File: src/rtl/track_section_if.sv
// ----------------------------------------------------------------------------
// Interface : track_section_if
// Purpose   : Sensor and actuator bundle between the train-track controller
//             side (master) and the track_section_arbiter (slave).
// Signals   : req_a, req_b  train A/B waiting at the section entry sensor
//             occupied      section occupancy sensor, 1 = train inside
//             gnt_a, gnt_b  section granted to A/B
//             sw_sel        section switch, 0 = route A, 1 = route B
//             da, db        train drive codes, 2'b00 stop, 2'b01 forward
//             fault         sticky timeout fault
// Revision  : 1.0  initial release
// ----------------------------------------------------------------------------
`default_nettype none

interface track_section_if;
  logic       req_a;
  logic       req_b;
  logic       occupied;
  logic       gnt_a;
  logic       gnt_b;
  logic       sw_sel;
  logic [1:0] da;
  logic [1:0] db;
  logic       fault;

  modport master (
    output req_a, req_b, occupied,
    input  gnt_a, gnt_b, sw_sel, da, db, fault
  );

  modport slave (
    input  req_a, req_b, occupied,
    output gnt_a, gnt_b, sw_sel, da, db, fault
  );
endinterface

`default_nettype wire

File: src/rtl/track_section_arbiter.sv
// ----------------------------------------------------------------------------
// Module    : track_section_arbiter
// Purpose   : Arbitrates one shared single-line track section between train A
//             and train B. Sequence: grant -> switch settle -> drive ->
//             occupancy clear -> guard. Round-robin when both trains wait.
// Ports     : clk   single clock, all logic on posedge
//             rst   synchronous active-high reset
//             sec   track_section_if.slave (requests, occupancy, grants,
//                   switch select, drive codes, fault)
// Config    : TRACK_TIMEOUT_EN - when defined, a GO/BUSY watchdog moves the
//             arbiter into a sticky FAULT state after TIMEOUT_CYCLES cycles.
//             When undefined, GO/BUSY wait forever and fault is tied 0.
// Revision  : 1.0  initial release
// ----------------------------------------------------------------------------
`default_nettype none

module track_section_arbiter #(
  parameter int SETTLE_CYCLES  = 2,
  parameter int GUARD_CYCLES   = 1,
  parameter int TIMEOUT_CYCLES = 64,
  parameter int CNT_W          = 8
) (
  input  wire logic        clk,
  input  wire logic        rst,
  track_section_if.slave   sec
);

  // Reject unusable configurations at elaboration time.
  if (SETTLE_CYCLES < 1 || GUARD_CYCLES < 1 || TIMEOUT_CYCLES < 1 || CNT_W < 1)
  begin : g_param_check
    $error("track_section_arbiter: cycle parameters and CNT_W must be >= 1");
  end

  localparam logic [2:0] ST_IDLE  = 3'd0;
  localparam logic [2:0] ST_SETUP = 3'd1;
  localparam logic [2:0] ST_GO    = 3'd2;
  localparam logic [2:0] ST_BUSY  = 3'd3;
  localparam logic [2:0] ST_CLEAR = 3'd4;
`ifdef TRACK_TIMEOUT_EN
  localparam logic [2:0] ST_FAULT = 3'd5;
`endif

  localparam logic [1:0] DRV_STOP = 2'b00;
  localparam logic [1:0] DRV_FWD  = 2'b01;

  localparam logic [CNT_W-1:0] SETTLE_LAST = CNT_W'(SETTLE_CYCLES - 1);
  localparam logic [CNT_W-1:0] GUARD_LAST  = CNT_W'(GUARD_CYCLES - 1);

  logic [2:0]       state_q, state_d;
  logic [CNT_W-1:0] cnt_q, cnt_d;
  logic [CNT_W-1:0] cnt_inc;
  logic             gnt_a_q, gnt_a_d;
  logic             gnt_b_q, gnt_b_d;
  logic             sw_sel_q, sw_sel_d;
  logic [1:0]       da_q, da_d;
  logic [1:0]       db_q, db_d;
  // 1 = B wins the next tie (A was served last); reset leaves A first.
  logic             prio_b_q, prio_b_d;
  logic             pick_b;
  logic             gnt_req;

  // Saturating increment: counter parks at all-ones instead of wrapping.
  assign cnt_inc = (&cnt_q) ? cnt_q : cnt_q + 1'b1;

  // Request line of whichever side currently holds the grant.
  assign gnt_req = sw_sel_q ? sec.req_b : sec.req_a;

  // On a tie the side not served last wins.
  assign pick_b = sec.req_b && (!sec.req_a || prio_b_q);

`ifdef TRACK_TIMEOUT_EN
  localparam logic [CNT_W-1:0] TIMEOUT_LAST = CNT_W'(TIMEOUT_CYCLES - 1);

  logic [CNT_W-1:0] to_cnt_q, to_cnt_d;
  logic             fault_q, fault_d;
  logic             in_drive;

  assign in_drive = (state_q == ST_GO) || (state_q == ST_BUSY);
`endif

  always_comb begin
    state_d  = state_q;
    cnt_d    = cnt_q;
    gnt_a_d  = gnt_a_q;
    gnt_b_d  = gnt_b_q;
    sw_sel_d = sw_sel_q;
    da_d     = da_q;
    db_d     = db_q;
    prio_b_d = prio_b_q;
`ifdef TRACK_TIMEOUT_EN
    to_cnt_d = to_cnt_q;
    fault_d  = fault_q;
`endif

    case (state_q)
      ST_IDLE: begin
        // An occupied section in IDLE means an intruder: never grant.
        if (!sec.occupied && (sec.req_a || sec.req_b)) begin
          state_d  = ST_SETUP;
          gnt_a_d  = !pick_b;
          gnt_b_d  = pick_b;
          sw_sel_d = pick_b;
          cnt_d    = '0;
        end
      end

      ST_SETUP: begin
        // Abort has priority over finishing the settle window.
        if (!gnt_req) begin
          state_d = ST_IDLE;
          gnt_a_d = 1'b0;
          gnt_b_d = 1'b0;
          da_d    = DRV_STOP;
          db_d    = DRV_STOP;
        end else if (cnt_q == SETTLE_LAST) begin
          state_d = ST_GO;
          if (sw_sel_q) db_d = DRV_FWD;
          else          da_d = DRV_FWD;
        end else begin
          cnt_d = cnt_inc;
        end
      end

      ST_GO: begin
        if (sec.occupied) state_d = ST_BUSY;
      end

      ST_BUSY: begin
        if (!sec.occupied) begin
          state_d  = ST_CLEAR;
          gnt_a_d  = 1'b0;
          gnt_b_d  = 1'b0;
          da_d     = DRV_STOP;
          db_d     = DRV_STOP;
          prio_b_d = !sw_sel_q;
          cnt_d    = '0;
        end
      end

      ST_CLEAR: begin
        if (cnt_q == GUARD_LAST) state_d = ST_IDLE;
        else                     cnt_d   = cnt_inc;
      end

`ifdef TRACK_TIMEOUT_EN
      ST_FAULT: begin
        state_d = ST_FAULT;
      end
`endif

      default: begin
        state_d = ST_IDLE;
        gnt_a_d = 1'b0;
        gnt_b_d = 1'b0;
        da_d    = DRV_STOP;
        db_d    = DRV_STOP;
      end
    endcase

`ifdef TRACK_TIMEOUT_EN
    // Watchdog over GO+BUSY. Only leaving via CLEAR counts as an exit, so a
    // section that clears on the expiry cycle still completes normally.
    if (state_q == ST_SETUP && state_d == ST_GO) begin
      to_cnt_d = '0;
    end else if (in_drive) begin
      to_cnt_d = (&to_cnt_q) ? to_cnt_q : to_cnt_q + 1'b1;
      if (to_cnt_q == TIMEOUT_LAST && state_d != ST_CLEAR) begin
        state_d = ST_FAULT;
        gnt_a_d = 1'b0;
        gnt_b_d = 1'b0;
        da_d    = DRV_STOP;
        db_d    = DRV_STOP;
        fault_d = 1'b1;
      end
    end
`endif
  end

  always_ff @(posedge clk) begin
    if (rst) begin
      state_q  <= ST_IDLE;
      cnt_q    <= '0;
      gnt_a_q  <= 1'b0;
      gnt_b_q  <= 1'b0;
      sw_sel_q <= 1'b0;
      da_q     <= DRV_STOP;
      db_q     <= DRV_STOP;
      prio_b_q <= 1'b0;
`ifdef TRACK_TIMEOUT_EN
      to_cnt_q <= '0;
      fault_q  <= 1'b0;
`endif
    end else begin
      state_q  <= state_d;
      cnt_q    <= cnt_d;
      gnt_a_q  <= gnt_a_d;
      gnt_b_q  <= gnt_b_d;
      sw_sel_q <= sw_sel_d;
      da_q     <= da_d;
      db_q     <= db_d;
      prio_b_q <= prio_b_d;
`ifdef TRACK_TIMEOUT_EN
      to_cnt_q <= to_cnt_d;
      fault_q  <= fault_d;
`endif
    end
  end

  assign sec.gnt_a  = gnt_a_q;
  assign sec.gnt_b  = gnt_b_q;
  assign sec.sw_sel = sw_sel_q;
  assign sec.da     = da_q;
  assign sec.db     = db_q;
`ifdef TRACK_TIMEOUT_EN
  assign sec.fault  = fault_q;
`else
  assign sec.fault  = 1'b0;
`endif

endmodule

`default_nettype wire
File: src/flat_wrapper.sv
// flat-port wrapper written by rule: the top's interface ports become plain ports
module track_section_arbiter_flat 
#(
  parameter int SETTLE_CYCLES  = 2,
  parameter int GUARD_CYCLES   = 1,
  parameter int TIMEOUT_CYCLES = 64,
  parameter int CNT_W          = 8
)
  (clk, rst, sec_req_a, sec_req_b, sec_occupied, sec_gnt_a, sec_gnt_b, sec_sw_sel, sec_da, sec_db, sec_fault);
  track_section_if sec_i ();
  input  wire logic clk;
  input  wire logic rst;
  input wire logic [$bits(sec_i.req_a)-1:0] sec_req_a;
  input wire logic [$bits(sec_i.req_b)-1:0] sec_req_b;
  input wire logic [$bits(sec_i.occupied)-1:0] sec_occupied;
  output wire logic [$bits(sec_i.gnt_a)-1:0] sec_gnt_a;
  output wire logic [$bits(sec_i.gnt_b)-1:0] sec_gnt_b;
  output wire logic [$bits(sec_i.sw_sel)-1:0] sec_sw_sel;
  output wire logic [$bits(sec_i.da)-1:0] sec_da;
  output wire logic [$bits(sec_i.db)-1:0] sec_db;
  output wire logic [$bits(sec_i.fault)-1:0] sec_fault;
  assign sec_i.req_a = sec_req_a;
  assign sec_i.req_b = sec_req_b;
  assign sec_i.occupied = sec_occupied;
  assign sec_gnt_a = sec_i.gnt_a;
  assign sec_gnt_b = sec_i.gnt_b;
  assign sec_sw_sel = sec_i.sw_sel;
  assign sec_da = sec_i.da;
  assign sec_db = sec_i.db;
  assign sec_fault = sec_i.fault;
  track_section_arbiter #(.SETTLE_CYCLES(SETTLE_CYCLES), .GUARD_CYCLES(GUARD_CYCLES), .TIMEOUT_CYCLES(TIMEOUT_CYCLES), .CNT_W(CNT_W)) u_core (.clk(clk), .rst(rst), .sec(sec_i));
endmodule
File: config.mk
export PLATFORM = asap7
export DESIGN_NAME = track_section_arbiter_flat
export DESIGN_NICKNAME = d
export VERILOG_FILES = /design/src/rtl/track_section_if.sv /design/src/rtl/track_section_arbiter.sv /design/src/flat_wrapper.sv
export SDC_FILE = /design/constraint.sdc
export NUM_CORES = 1
export LEC_CHECK = 0
export BUFFER_PORTS_ARGS = -buffer_cell BUFx4_ASAP7_75t_R
export CAP_MARGIN = 10
export CORE_UTILIZATION = 53
export CORNER = TC
export DETAILED_ROUTE_END_ITERATION = 6
export GPL_TIMING_DRIVEN = 0
export HOLD_SLACK_MARGIN = 5.0
export PLACE_DENSITY = 0.86
export SYNTH_ARGS = -nofsm -noshare
export SYNTH_HDL_FRONTEND = slang
export SYNTH_SLANG_ARGS = --single-unit
File: constraint.sdc
# times in ps, capacitances in fF
create_clock -name clk -period 260 [get_ports clk]
set_input_delay 52 -clock clk [delete_from_list [all_inputs] [get_ports clk]]
set_output_delay 52 -clock clk [all_outputs]
set_load 5 [all_outputs]
File: asap7_excerpts/config.mk
# From asap7/config.mk (excerpt)
# A value set with ?= is a default, which the design's own settings replace.
export DONT_USE_CELLS          = *x1p*_ASAP7* *xp*_ASAP7*
export DONT_USE_CELLS          += SDF* ICG*
export IO_PLACER_H             ?= M4
export IO_PLACER_V             ?= M5
export MIN_ROUTING_LAYER       ?= M2
export MIN_CLK_ROUTING_LAYER   ?= M4
export MAX_ROUTING_LAYER       ?= M7
File: asap7_excerpts/tech.lef
# From asap7/lef/asap7_tech_1x_201209.lef (excerpt)
LAYER M2
  TYPE ROUTING ;
  DIRECTION HORIZONTAL ;
  WIDTH 0.018 ;
  PITCH 0.045 0.036 ;
END M2
LAYER M3
  TYPE ROUTING ;
  DIRECTION VERTICAL ;
  PITCH 0.036 ;
  WIDTH 0.018 ;
END M3
LAYER M4
  TYPE ROUTING ;
  DIRECTION HORIZONTAL ;
  PITCH 0.048 ;
  WIDTH 0.024 ;
END M4
LAYER M5
  TYPE ROUTING ;
  DIRECTION VERTICAL ;
  PITCH 0.048 ;
  WIDTH 0.024 ;
END M5
LAYER M6
  TYPE ROUTING ;
  DIRECTION HORIZONTAL ;
  PITCH 0.064 ;
  WIDTH 0.032 ;
END M6
LAYER M7
  TYPE ROUTING ;
  DIRECTION VERTICAL ;
  PITCH 0.064 ;
  WIDTH 0.032 ;
  TYPE ROUTING ;
  DIRECTION VERTICAL ;
END M7
# From asap7/lef/asap7sc7p5t_28_R_1x_220121a.lef (excerpt)
SITE asap7sc7p5t
  CLASS CORE ;
  SIZE 0.054 BY 0.270 ;
END asap7sc7p5t
File: asap7_excerpts/setRC.tcl
# From asap7/setRC.tcl (excerpt)
# kohm/um and fF/um, for estimates until the routed wires are extracted.
set_layer_rc -layer M2 -resistance 4.62311E-02 -capacitance 1.84542E-01
set_layer_rc -layer M3 -resistance 3.63251E-02 -capacitance 1.53955E-01
set_layer_rc -layer M4 -resistance 2.03083E-02 -capacitance 1.89434E-01
set_layer_rc -layer M5 -resistance 1.93005E-02 -capacitance 1.71593E-01
set_layer_rc -layer M6 -resistance 1.18619E-02 -capacitance 1.76146E-01
set_layer_rc -layer M7 -resistance 1.25311E-02 -capacitance 1.47030E-01
set_wire_rc -signal -resistance 3.23151E-02 -capacitance 1.73323E-01
set_wire_rc -clock -resistance 5.13971E-02 -capacitance 1.44549E-01
File: asap7_excerpts/cells.lib
/* An excerpt, not the whole library; the values are those that the flow read. Cells: for some kinds
   of gate, the type with the most instances after synthesis. It also covers part of the worst setup
   path after layout. Some of that path's arcs have their delay table, with only the index points
   near the path's slews and loads. Of an arc's conditions, only those that set its delay on the
   path are kept. Units and nominal conditions, the same in each file, are given once. Other cells,
   attributes and tables are omitted. */
/* asap7/lib/NLDM/asap7sc7p5t_AO_RVT_TT_nldm_211120.lib.gz */
library (asap7sc7p5t_AO_RVT_TT_nldm_211120) {
  delay_model : table_lookup;
  capacitive_load_unit (1,ff);
  leakage_power_unit : "1pW";
  time_unit : "1ps";
  voltage_unit : "1V";
  input_threshold_pct_fall : 50;
  input_threshold_pct_rise : 50;
  nom_temperature : 25;
  nom_voltage : 0.7;
  output_threshold_pct_fall : 50;
  output_threshold_pct_rise : 50;
  slew_lower_threshold_pct_fall : 10;
  slew_lower_threshold_pct_rise : 10;
  slew_upper_threshold_pct_fall : 90;
  slew_upper_threshold_pct_rise : 90;
  operating_conditions (PVT_0P7V_25C) {
    process : 1;
    temperature : 25;
    voltage : 0.7;
  }
  lu_table_template (delay_template_7x7_x1) {
    variable_1 : input_net_transition;
    variable_2 : total_output_net_capacitance;
  }
  cell (AO221x1_ASAP7_75t_R) {
    area : 0.1458;
    pin (Y) {
      direction : output;
      function : "(A1 * A2) + (B1 * B2) + (C)";
      timing () {
        related_pin : "B1";
        timing_sense : positive_unate;
        timing_type : combinational;
        when : "(A1 * !A2 * B2 * !C)";
        cell_fall (delay_template_7x7_x1) {
          index_1 ("20, 40");
          index_2 ("1.44, 2.88, 5.76");
          values ( \
            "34.3809, 40.309, 50.6063", \
            "40.2273, 46.1038, 56.44" \
          );
        }
      }
    }
    pin (A1) {
      direction : input;
      capacitance : 0.47191;
    }
    pin (A2) {
      direction : input;
      capacitance : 0.437606;
    }
    pin (B1) {
      direction : input;
      capacitance : 0.517836;
    }
    pin (B2) {
      direction : input;
      capacitance : 0.484954;
    }
    pin (C) {
      direction : input;
      capacitance : 0.481658;
    }
  }
  cell (AO32x1_ASAP7_75t_R) {
    area : 0.11664;
    pin (Y) {
      direction : output;
      function : "(A1 * A2 * A3) + (B1 * B2)";
      timing () {
        related_pin : "A3";
        timing_sense : positive_unate;
        timing_type : combinational;
        when : "(A1 * A2 * B1 * !B2)";
        cell_fall (delay_template_7x7_x1) {
          index_1 ("10, 20");
          index_2 ("0.72, 1.44");
          values ( \
            "31.2542, 34.6926", \
            "33.9202, 37.3671" \
          );
        }
      }
    }
    pin (A1) {
      direction : input;
      capacitance : 0.502399;
    }
    pin (A2) {
      direction : input;
      capacitance : 0.416872;
    }
    pin (A3) {
      direction : input;
      capacitance : 0.465327;
    }
    pin (B1) {
      direction : input;
      capacitance : 0.443051;
    }
    pin (B2) {
      direction : input;
      capacitance : 0.401133;
    }
  }
}
/* asap7/lib/NLDM/asap7sc7p5t_INVBUF_RVT_TT_nldm_220122.lib.gz */
library (asap7sc7p5t_INVBUF_RVT_TT_nldm_211120) {
  lu_table_template (delay_template_7x7_x1) {
    variable_1 : input_net_transition;
    variable_2 : total_output_net_capacitance;
  }
  cell (BUFx6f_ASAP7_75t_R) {
    area : 0.1458;
    pin (Y) {
      direction : output;
      function : "A";
      timing () {
        related_pin : "A";
        timing_sense : positive_unate;
        timing_type : combinational;
        cell_fall (delay_template_7x7_x1) {
          index_1 ("20, 40");
          index_2 ("5.76, 11.52");
          values ( \
            "23.4789, 27.2467", \
            "29.6023, 33.501" \
          );
        }
      }
    }
    pin (A) {
      direction : input;
      capacitance : 1.20287;
    }
  }
  cell (INVx1_ASAP7_75t_R) {
    area : 0.04374;
    leakage_power () {
      value : 51.1588;
    }
    pin (Y) {
      direction : output;
      function : "!A";
    }
    pin (A) {
      direction : input;
      capacitance : 0.619928;
    }
  }
}
/* asap7/lib/NLDM/asap7sc7p5t_OA_RVT_TT_nldm_211120.lib.gz */
library (asap7sc7p5t_OA_RVT_TT_nldm_211120) {
  cell (OA21x2_ASAP7_75t_R) {
    area : 0.10206;
    leakage_power () {
      value : 177.822;
    }
    pin (Y) {
      direction : output;
      function : "(A1 * B) + (A2 * B)";
    }
    pin (A1) {
      direction : input;
      capacitance : 0.554684;
    }
    pin (A2) {
      direction : input;
      capacitance : 0.584891;
    }
    pin (B) {
      direction : input;
      capacitance : 0.572654;
    }
  }
}
/* asap7/lib/NLDM/asap7sc7p5t_SEQ_RVT_TT_nldm_220123.lib */
library (asap7sc7p5t_SEQ_RVT_TT_nldm_220123) {
  lu_table_template (delay_template_7x7) {
    variable_1 : input_net_transition;
    variable_2 : total_output_net_capacitance;
  }
  cell (DFFHQNx1_ASAP7_75t_R) {
    area : 0.2916;
    leakage_power () {
      value : 229.737;
    }
    pin (QN) {
      direction : output;
      function : "IQN";
      timing () {
        related_pin : "CLK";
        timing_sense : non_unate;
        timing_type : rising_edge;
        cell_fall (delay_template_7x7) {
          index_1 ("20, 40, 80");
          index_2 ("1.44, 2.88");
          values ( \
            "55.6394, 63.9543", \
            "61.2689, 69.5821", \
            "69.0054, 77.3232" \
          );
        }
      }
    }
    pin (CLK) {
      direction : input;
      capacitance : 0.474736;
    }
    pin (D) {
      direction : input;
      capacitance : 0.558822;
    }
    ff (IQN,IQNN) {
      clocked_on : "CLK";
      next_state : "!D";
    }
  }
}
/* asap7/lib/NLDM/asap7sc7p5t_SIMPLE_RVT_TT_nldm_211120.lib.gz */
library (asap7sc7p5t_SIMPLE_RVT_TT_nldm_211120) {
  lu_table_template (delay_template_7x7_x1) {
    variable_1 : input_net_transition;
    variable_2 : total_output_net_capacitance;
  }
  cell (NAND2x1_ASAP7_75t_R) {
    area : 0.08748;
    pin (Y) {
      direction : output;
      function : "(!A) + (!B)";
      timing () {
        related_pin : "A";
        timing_sense : negative_unate;
        timing_type : combinational;
        cell_rise (delay_template_7x7_x1) {
          index_1 ("10, 20");
          index_2 ("1.44, 2.88, 5.76");
          values ( \
            "15.154, 20.9162, 32.3863", \
            "18.7545, 24.5881, 36.0576" \
          );
        }
      }
    }
    pin (A) {
      direction : input;
      capacitance : 0.990183;
    }
    pin (B) {
      direction : input;
      capacitance : 0.990331;
    }
  }
  cell (NOR2x1_ASAP7_75t_R) {
    area : 0.08748;
    pin (Y) {
      direction : output;
      function : "(!A * !B)";
      timing () {
        related_pin : "B";
        timing_sense : negative_unate;
        timing_type : combinational;
        cell_fall (delay_template_7x7_x1) {
          index_1 ("40, 80");
          index_2 ("1.44, 2.88, 5.76");
          values ( \
            "19.5744, 26.2043, 36.3938", \
            "25.9605, 35.1044, 48.7026" \
          );
        }
      }
    }
    pin (A) {
      direction : input;
      capacitance : 1.00136;
    }
    pin (B) {
      direction : input;
      capacitance : 1.01718;
    }
  }
  cell (OR4x1_ASAP7_75t_R) {
    area : 0.10206;
    pin (Y) {
      direction : output;
      function : "(A) + (B) + (C) + (D)";
      timing () {
        related_pin : "D";
        timing_sense : positive_unate;
        timing_type : combinational;
        cell_fall (delay_template_7x7_x1) {
          index_1 ("10, 20, 40");
          index_2 ("0.72, 1.44");
          values ( \
            "37.6846, 41.7428", \
            "39.549, 43.6281", \
            "42.9612, 47.0284" \
          );
        }
      }
    }
    pin (A) {
      direction : input;
      capacitance : 0.596175;
    }
    pin (B) {
      direction : input;
      capacitance : 0.551855;
    }
    pin (C) {
      direction : input;
      capacitance : 0.547777;
    }
    pin (D) {
      direction : input;
      capacitance : 0.567232;
    }
  }
}
=== Yosys cells after proc, flatten, opt, wreduce, memory -nomap -nowiden ===
Cells that the tools add are included.
W data, S select, Z words.

* $add $sub $neg: 1
* Eq/ne operators: 16
* Multiplexer cells: 30
* Bitwise operators: 3
* Reduce and logical (&&, ||, !) cells: 21

{| class="wikitable"
|+ Operators with widths
! operator !! count
|-
| $mux W8 || 6
|-
| $pmux W8 S4 || 1
|-
| $mux W3 || 6
|-
| $pmux W3 S5 || 1
|-
| $mux W2 || 7
|-
| $pmux W2 S3 || 2
|-
| $reduce_and A4 Y1 || 3
|-
| $ne A2 B2 Y1 const B || 5
|-
| $add A8 B1 Y8 const B || 1
|-
| $eq A8 B1 Y1 const B || 1
|-
| $logic_not A8 Y1 || 1
|-
| $pmux W1 S4 || 2
|-
| $reduce_and A8 Y1 || 1
|-
| $eq A3 B2 Y1 const B || 2
|-
| $ne A2 B1 Y1 const B || 3
|-
| $ne A3 B3 Y1 const B || 2
|-
| $reduce_and A6 Y1 || 1
|-
| $mux W1 || 5
|-
| $reduce_and A5 Y1 || 1
|-
| $logic_not A1 Y1 || 4
|-
| $reduce_and A2 Y1 || 2
|-
| $reduce_bool A4 Y1 || 1
|-
| $eq A3 B1 Y1 const B || 1
|-
| $eq A3 B3 Y1 const B || 1
|-
| other kinds (7) || 11
|}

* Flip-flop bits (word level): 19
* Output and inout port bits: 8
* Logic and storage cells: 79

=== Longest topological paths before layout ===
* Word-level depth: 6
* Mapped depth: 7

=== Worst setup path after synthesis ===
OpenSTA, ideal clock, no wires.

* Path type: flip-flop to flip-flop
* From: reg u_core.cnt_q[6]
* To: reg u_core.state_q[0]
* Library setup time: 17.9 ps
* Arrival time: 250.3 ps
* Data required time: 242.1 ps
* Path slack: -8.1 ps
* Stages on the path, launching flop included: 6
* Buffers on the path: 0
* Period minus slack after synthesis: 268.1 ps
* Cell sequence: DFFHQNx1 > AND4x1 > AND5x1 > OR5x1 > AND5x1 > OA21x2

* Longest elaborated chain between the ends: 3
* Elaborated cells between the ends (all ways): 5
* Those cells by class: 3 x eq/ne; 2 x reduce/logical

{| class="wikitable"
|+ RTL lines
! item !! RTL line !! RTL
|-
| start: declaration || track_section_arbiter.sv:50 || <nowiki>logic [CNT_W-1:0] cnt_q, cnt_d;</nowiki>
|-
| start signal: assignment || track_section_arbiter.sv:195 || <nowiki>cnt_q <= cnt_d;</nowiki>
|-
| $eq A8 B1 Y1 or $logic_not A8 Y1 (tied branches) || track_section_arbiter.sv:115, track_section_arbiter.sv:141 ||
|-
| $ne A3 B3 Y1 (no source line) or $ne A2 B1 Y1 (tied branches) || - ||
|-
| $reduce_and A5 Y1 (no source line) * || - ||
|-
| end signal: assignment || track_section_arbiter.sv:194 || <nowiki>state_q <= state_d;</nowiki>
|-
| end: declaration || track_section_arbiter.sv:49 || <nowiki>logic [2:0] state_q, state_d;</nowiki>
|}

Mark *: on every way between the ends. The rest lies on a longest branch, timed or not.
A chain may end at the register's enable or synchronous reset.

=== Final worst setup path ===
* From: reg u_core.state_q[1]
* To: reg u_core.cnt_q[4]

* Longest elaborated chain between the ends: 3
* Elaborated cells between the ends (all ways): 12
* Those cells by class: 8 x eq/ne; 1 x mux; 3 x reduce/logical

{| class="wikitable"
|+ RTL lines
! item !! RTL line !! RTL
|-
| $eq A3 B3 Y1 (tied with other cells) || track_section_arbiter.sv:95 || <nowiki>case (state_q)</nowiki>
|-
| $ne A2 B2 Y1 (no source line) (tied with other cells) || - ||
|-
| $reduce_and A6 Y1 (no source line) || - ||
|}

Several ways; a longest one is shown, not always the timed one.

=== Cells and area after synthesis, for the excerpt's cell types ===
{| class="wikitable"
|+ Cells by type
! cell !! count !! total area (um^2)
|-
| INVx1 || 19 || 0.831
|-
| DFFHQNx1 || 17 || 4.957
|-
| OA21x2 || 13 || 1.327
|-
| NAND2x1 || 10 || 0.875
|-
| OR4x1 || 9 || 0.919
|-
| AO32x1 || 5 || 0.583
|-
| NOR2x1 || 5 || 0.437
|-
| BUFx6f || 4 || 0.583
|-
| AO221x1 || 2 || 0.292
|-
| other types (21) || 76 || 8.427
|-
| all cells || 160 || 19.231
|}

=== Cell delays on the worst setup path of the routed design ===
Loads are pin plus wire capacitance. Wire resistance can move a delay away from a plain table lookup.

* Path type: flip-flop to flip-flop
* Clock arrival at the launching flip-flop: 44.7 ps

{| class="wikitable"
|+ Arc by arc
! cell !! timing arc !! edge in and out !! input wire delay (ps) !! input transition (ps) !! fanout !! load (fF) !! arc delay (ps)
|-
| DFFHQNx1 || CLK to QN || rise to fall || 0.0 || 29.5 || 1 || 1.60 || 59.2
|-
| BUFx6f || A to Y || fall to fall || 0.2 || 26.4 || 8 || 7.68 || 26.1
|-
| NAND2x1 || A to Y || fall to rise || 1.6 || 15.6 || 4 || 4.05 || 27.3
|-
| NOR2x1 || B to Y || rise to fall || 0.6 || 43.5 || 2 || 1.85 || 22.0
|-
| AO221x1 || B1 to Y || fall to fall || 0.3 || 23.8 || 2 || 2.35 || 39.2
|-
| BUFx6f || A to Y || fall to fall || 0.2 || 23.6 || 5 || 5.98 || 24.3
|-
| OR4x1 || D to Y || fall to fall || 0.9 || 12.6 || 1 || 0.82 || 38.7
|-
| AO32x1 || A3 to Y || fall to fall || 0.1 || 14.6 || 1 || 0.96 || 33.6
|}

* Arrival time: 319.1 ps
* Data required time: 302.9 ps
* Path slack: -16.2 ps

==> impl_metrics.prom <==
# TYPE chip_impl_metric gauge
chip_impl_metric{name="post-route-period-util",unit="%"} 106.2
chip_impl_metric{name="maximum_number_of_pins_on_one_net_before_global_route_repair",unit=""} 11
chip_impl_metric{name="cp.required",unit="ps"} 303
chip_impl_metric{name="timing.final.hold_violations",unit=""} 0
chip_impl_metric{name="synth_area_per_cell",unit="um^2"} 0.1202
chip_impl_metric{name="timing.max_slew.rel_slack",unit="%"} 84.47
chip_impl_metric{name="power.density_cell_area",unit="nW/um^2"} 19130
chip_impl_metric{name="worst-path-max-fanout",unit=""} 8
chip_impl_info{name="critical-path-slowest-cell",value="DFFHQNx1"} 1
chip_impl_info{name="tritoncts",value="done"} 1
chip_impl_metric{name="nets",unit=""} 196
chip_impl_metric{name="final.setup.tns",unit="ps"} -59.41
chip_impl_metric{name="htree_num_levels",unit=""} 1
chip_impl_metric{name="syn_to_final_growth",unit="%"} 22.06
chip_impl_metric{name="layoutNonFillerInstCount",unit=""} 234
chip_impl_info{name="grt_setup_unrepaired",value="true"} 1
chip_impl_metric{name="clock_sinks",unit=""} 17
chip_impl_metric{name="detailedRoute.firstPassIterationCount",unit=""} 2
chip_impl_metric{name="syn-cell-area",unit="um^2"} 19.23
chip_impl_info{name="worst_path_most_repeated_cell",value="BUFx6f"} 1
chip_impl_metric{name="ys_warnings",unit=""} 1
chip_impl_metric{name="wl_m4",unit="um"} 47
chip_impl_metric{name="worst_setup_hold_path_clk_slew",unit="ps"} 30
chip_impl_metric{name="floorplan.initialDensity",unit="%"} 54.01
chip_impl_metric{name="crit_arrival",unit="ps"} 319
chip_impl_metric{name="tightest_slew",unit="ps"} 49.71
chip_impl_metric{name="yosysUniqueCellTypes",unit=""} 30
chip_impl_metric{name="total_half_perimeter_wirelength_after_legalization_and_detailed_placement",unit="um"} 277.1
chip_impl_info{name="crit_family",value="simple AND/OR/NAND/NOR gates"} 1
chip_impl_metric{name="cts_buffers",unit=""} 3
chip_impl_metric{name="slew_violations",unit=""} 0
chip_impl_metric{name="numPortBuffers",unit=""} 8
chip_impl_metric{name="max_freq",unit="MHz"} 3620
chip_impl_metric{name="m3WireLength",unit="um"} 228
chip_impl_info{name="worst_setup_path_end_kind",value="flop"} 1
chip_impl_metric{name="syn_inst",unit=""} 160
chip_impl_metric{name="routed_wire_length_per_instance",unit="um"} 1.859
chip_impl_metric{name="wire_length_of_the_first_global_routing_pass",unit="um"} 661
chip_impl_metric{name="cp.buffers_inverters",unit=""} 2
chip_impl_info{name="failed_checks",value="setup timing"} 1
chip_impl_metric{name="power",unit="mW"} 0.4491
chip_impl_metric{name="synth-seq-area-share",unit="%"} 25.78
chip_impl_info{name="cts.root.buffer_cell",value="BUFx2"} 1
chip_impl_info{name="worst-setup-path-type",value="reg -> reg"} 1
chip_impl_metric{name="routabilityCongestion",unit=""} 0.5101
chip_impl_metric{name="drv_cap",unit=""} 0
chip_impl_metric{name="cp_slowest_stage_delay",unit="ps"} 59
chip_impl_metric{name="setup_viol",unit=""} 8
chip_impl_metric{name="peak_vdd_ir",unit="mV"} 4.544
chip_impl_metric{name="finalClockSkew",unit="ps"} 2.941
chip_impl_metric{name="finalWirelength",unit="um"} 435
chip_impl_metric{name="drcViolationCount",unit=""} 0
chip_impl_metric{name="first_global_vias",unit=""} 1576
chip_impl_metric{name="grt_usage",unit="%"} 7.697
chip_impl_metric{name="synth.ff_latch_count",unit=""} 17
chip_impl_metric{name="final_ant_viol_nets",unit=""} 0
chip_impl_metric{name="detail_route.iter0.violations",unit=""} 69
chip_impl_info{name="worstSetupStartpointType",value="flop"} 1
chip_impl_metric{name="final_critical_path_setup_slack",unit="ps"} -16.22
chip_impl_metric{name="leakagePower",unit="nW"} 22.79
chip_impl_metric{name="ioPinCount",unit=""} 13
chip_impl_metric{name="vias",unit=""} 1731
chip_impl_metric{name="design.die.area",unit="um^2"} 64.37
chip_impl_info{name="min_path_type",value="in -> reg"} 1
chip_impl_metric{name="dp_cells",unit=""} 214
chip_impl_metric{name="core-area",unit="um^2"} 35.60
chip_impl_metric{name="detail_route.wirelength.m2",unit="um"} 145
chip_impl_metric{name="antenna_cells",unit=""} 0
chip_impl_metric{name="die_y",unit="um"} 8.023
chip_impl_metric{name="clock_path_buffers",unit=""} 2
chip_impl_metric{name="detail_route.vias_per_cell",unit=""} 7.397
chip_impl_info{name="result_of_the_run",value="finished with violations"} 1
chip_impl_metric{name="placementRows",unit=""} 22
chip_impl_metric{name="gr-total-overflow",unit=""} 0
chip_impl_metric{name="num-fill-cells",unit=""} 175
chip_impl_info{name="crit_path_cell_trace",value="BUFx6f, NAND2x1, NOR2x1, AO221x1, BUFx6f, OR4x1, AO32x1"} 1
chip_impl_metric{name="layout-drive-gt1-share",unit="%"} 41.05
chip_impl_metric{name="clk_latency",unit="ps"} 45
chip_impl_metric{name="final.min_clock_period",unit="ps"} 276.2
chip_impl_metric{name="die_x",unit="um"} 8.023
## cell usage in the layout (no fill, tap or decap), types with 2 or more instances in the layout
| cell type | count |
|---|---|
| AOI221x1 | 3 |
| OA211x2 | 3 |
| AND5x1 | 5 |
| BUFx3 | 16 |
| TIELOx1 | 3 |
| NAND2x1 | 10 |
| AO221x1 | 2 |
| OR4x1 | 9 |
| NOR2x1 | 5 |
| INVx2 | 3 |
| OR3x1 | 6 |
| AOI21x1 | 5 |
| AO22x1 | 2 |
| BUFx2 | 13 |
| AND2x2 | 4 |
| BUFx6f | 5 |
| AO21x1 | 2 |
| AND3x1 | 9 |
| INVx1 | 16 |
| OR2x2 | 4 |
| OR5x1 | 3 |
| BUFx4 | 8 |
| AO32x1 | 5 |
| OAI21x1 | 4 |
| DFFHQNx1 | 16 |
| AND5x2 | 2 |
| XOR2x2 | 3 |
| AND4x1 | 5 |
| OA21x2 | 13 |
## logic make-up (layout without fill, tap and decap cells)
family,count (synthesis),in the layout,synth area share [%]
AND/OR/NAND/NOR,65,65,34.50
buffers and inverters,33,61,11.14
AO/OA/AOI/OAI,41,41,25.85
other,1,3,0.2274
XOR/XNOR,3,3,2.502
flip-flops,17,17,25.78
## layer usage
| metal | vias up | GRT usage (%) | part of all wire [%] |
|---|---|---|---|
| M5 | 0 | 3.040 | 3.2 |
| M3 | 155 | 16.18 | 52 |
| M2 | 907 | 16.42 | 33 |
| M6 | 0 | 0 | 0 |
| M7 | - | 0 | 0 |
| M4 | 24 | 1.636 | 11 |
| M1 | 645 | - | - |
## state kept, by name (all words and copies together) (netlist names)
name and flops:
u_core.cnt_q 8, u_core.prio_b_q 1, u_core.sec.gnt_b 1, u_core.sec.da 1
u_core.sec.db 1, u_core.sec.gnt_a 1, u_core.state_q 3, u_core.sec.sw_sel 1
## worst paths after layout
kind                     start           endpoint  slack (ps)  depth (start not counted)
max          u_core.state_q[1]    u_core.cnt_q[4]         -16                          7
min                        rst  u_core.state_q[2]          29                          2
max reg2reg  u_core.state_q[1]    u_core.cnt_q[4]         -16                          7
min reg2reg   u_core.sec.da[0]   u_core.sec.da[0]          66                          2
## what timing repair did
item | in CTS | in global routing
endpoints found under the hold margin | 0 | 0
resized for setup | 5 | 4
gates cloned | 1 | 0
pin swaps | 14 | 6
endpoints found under the setup margin | 8 | 8
hold buffers | 0 | 0
setup buffers | 8 | 7
## synthesized netlist by cell type
master    number  area share, %
AO32x1         5            3.0
NAND2x1       10            4.5
OR5x1          3            1.8
AND5x2         1            1.5
NOR2x1         5            2.3
AOI211x1       1           0.91
NOR3x2         1            1.5
NOR3x1         1           0.83
INVx1         19            4.3
AO21x1         2           0.91
AO22x1         2            1.4
TIELOx1        1           0.23
OA211x2        3            1.8
AND3x1         9            4.1
AO22x2         1           0.76
AND4x1         5            2.7
OA21x2        13            6.9
AO221x1        2            1.5
BUFx2         10            3.8
OR4x1          9            4.8
AOI221x1       3            3.2
AND5x1         6            3.6
DFFHQNx1      17             26
BUFx6f         4            3.0
AND2x2         5            2.3
OR2x2          4            1.8
OR3x1          6            2.7
AOI21x1        5            3.0
OAI21x1        4            2.4
XOR2x2         3            2.5
## where the power goes
part / internal [mW] / switching (mW) / leakage [nW]
registers: 0.100 / 0.00717 / 3.80
logic: 0.146 / 0.155 / 18.7
clock network: 0.0157 / 0.0243 / 0.273
total: 0.262 / 0.187 / 22.8
## area by class of cell
| class | instances | area, um^2 | share of cell area, % |
|---|---|---|---|
| Multi-Input combinational cell | 109 | 12.32 | 52.48 |
| Sequential cell | 17 | 4.972 | 21.18 |
| Timing Repair Buffer | 24 | 2.216 | 9.441 |
| Buffer | 14 | 1.385 | 5.901 |
| Tap cell | 44 | 1.283 | 5.466 |
| Inverter | 19 | 0.8748 | 3.727 |
| Clock buffer | 4 | 0.2916 | 1.242 |
| Tie cell | 3 | 0.1312 | 0.5590 |
## through the flow
stage | cell area, um^2 | hold slack (ps) | setup slack, ps | util [%]
6_report | 23.47 | 29.25 | -16.22 | 65.93
5_1_grt | 23.47 | 26.16 | -18.28 | 65.93
4_1_cts | 22.56 | 28.03 | -1.143 | 63.35
3_5_place_dp | 21.42 | 66.32 | -16.38 | 60.16
3_3_place_gp | 21.42 | 66.00 | -12.20 | 60.16
2_1_floorplan | 19.32 | 62.49 | 1.542 | -
Note: power is estimated with default switching activity, not from simulation.
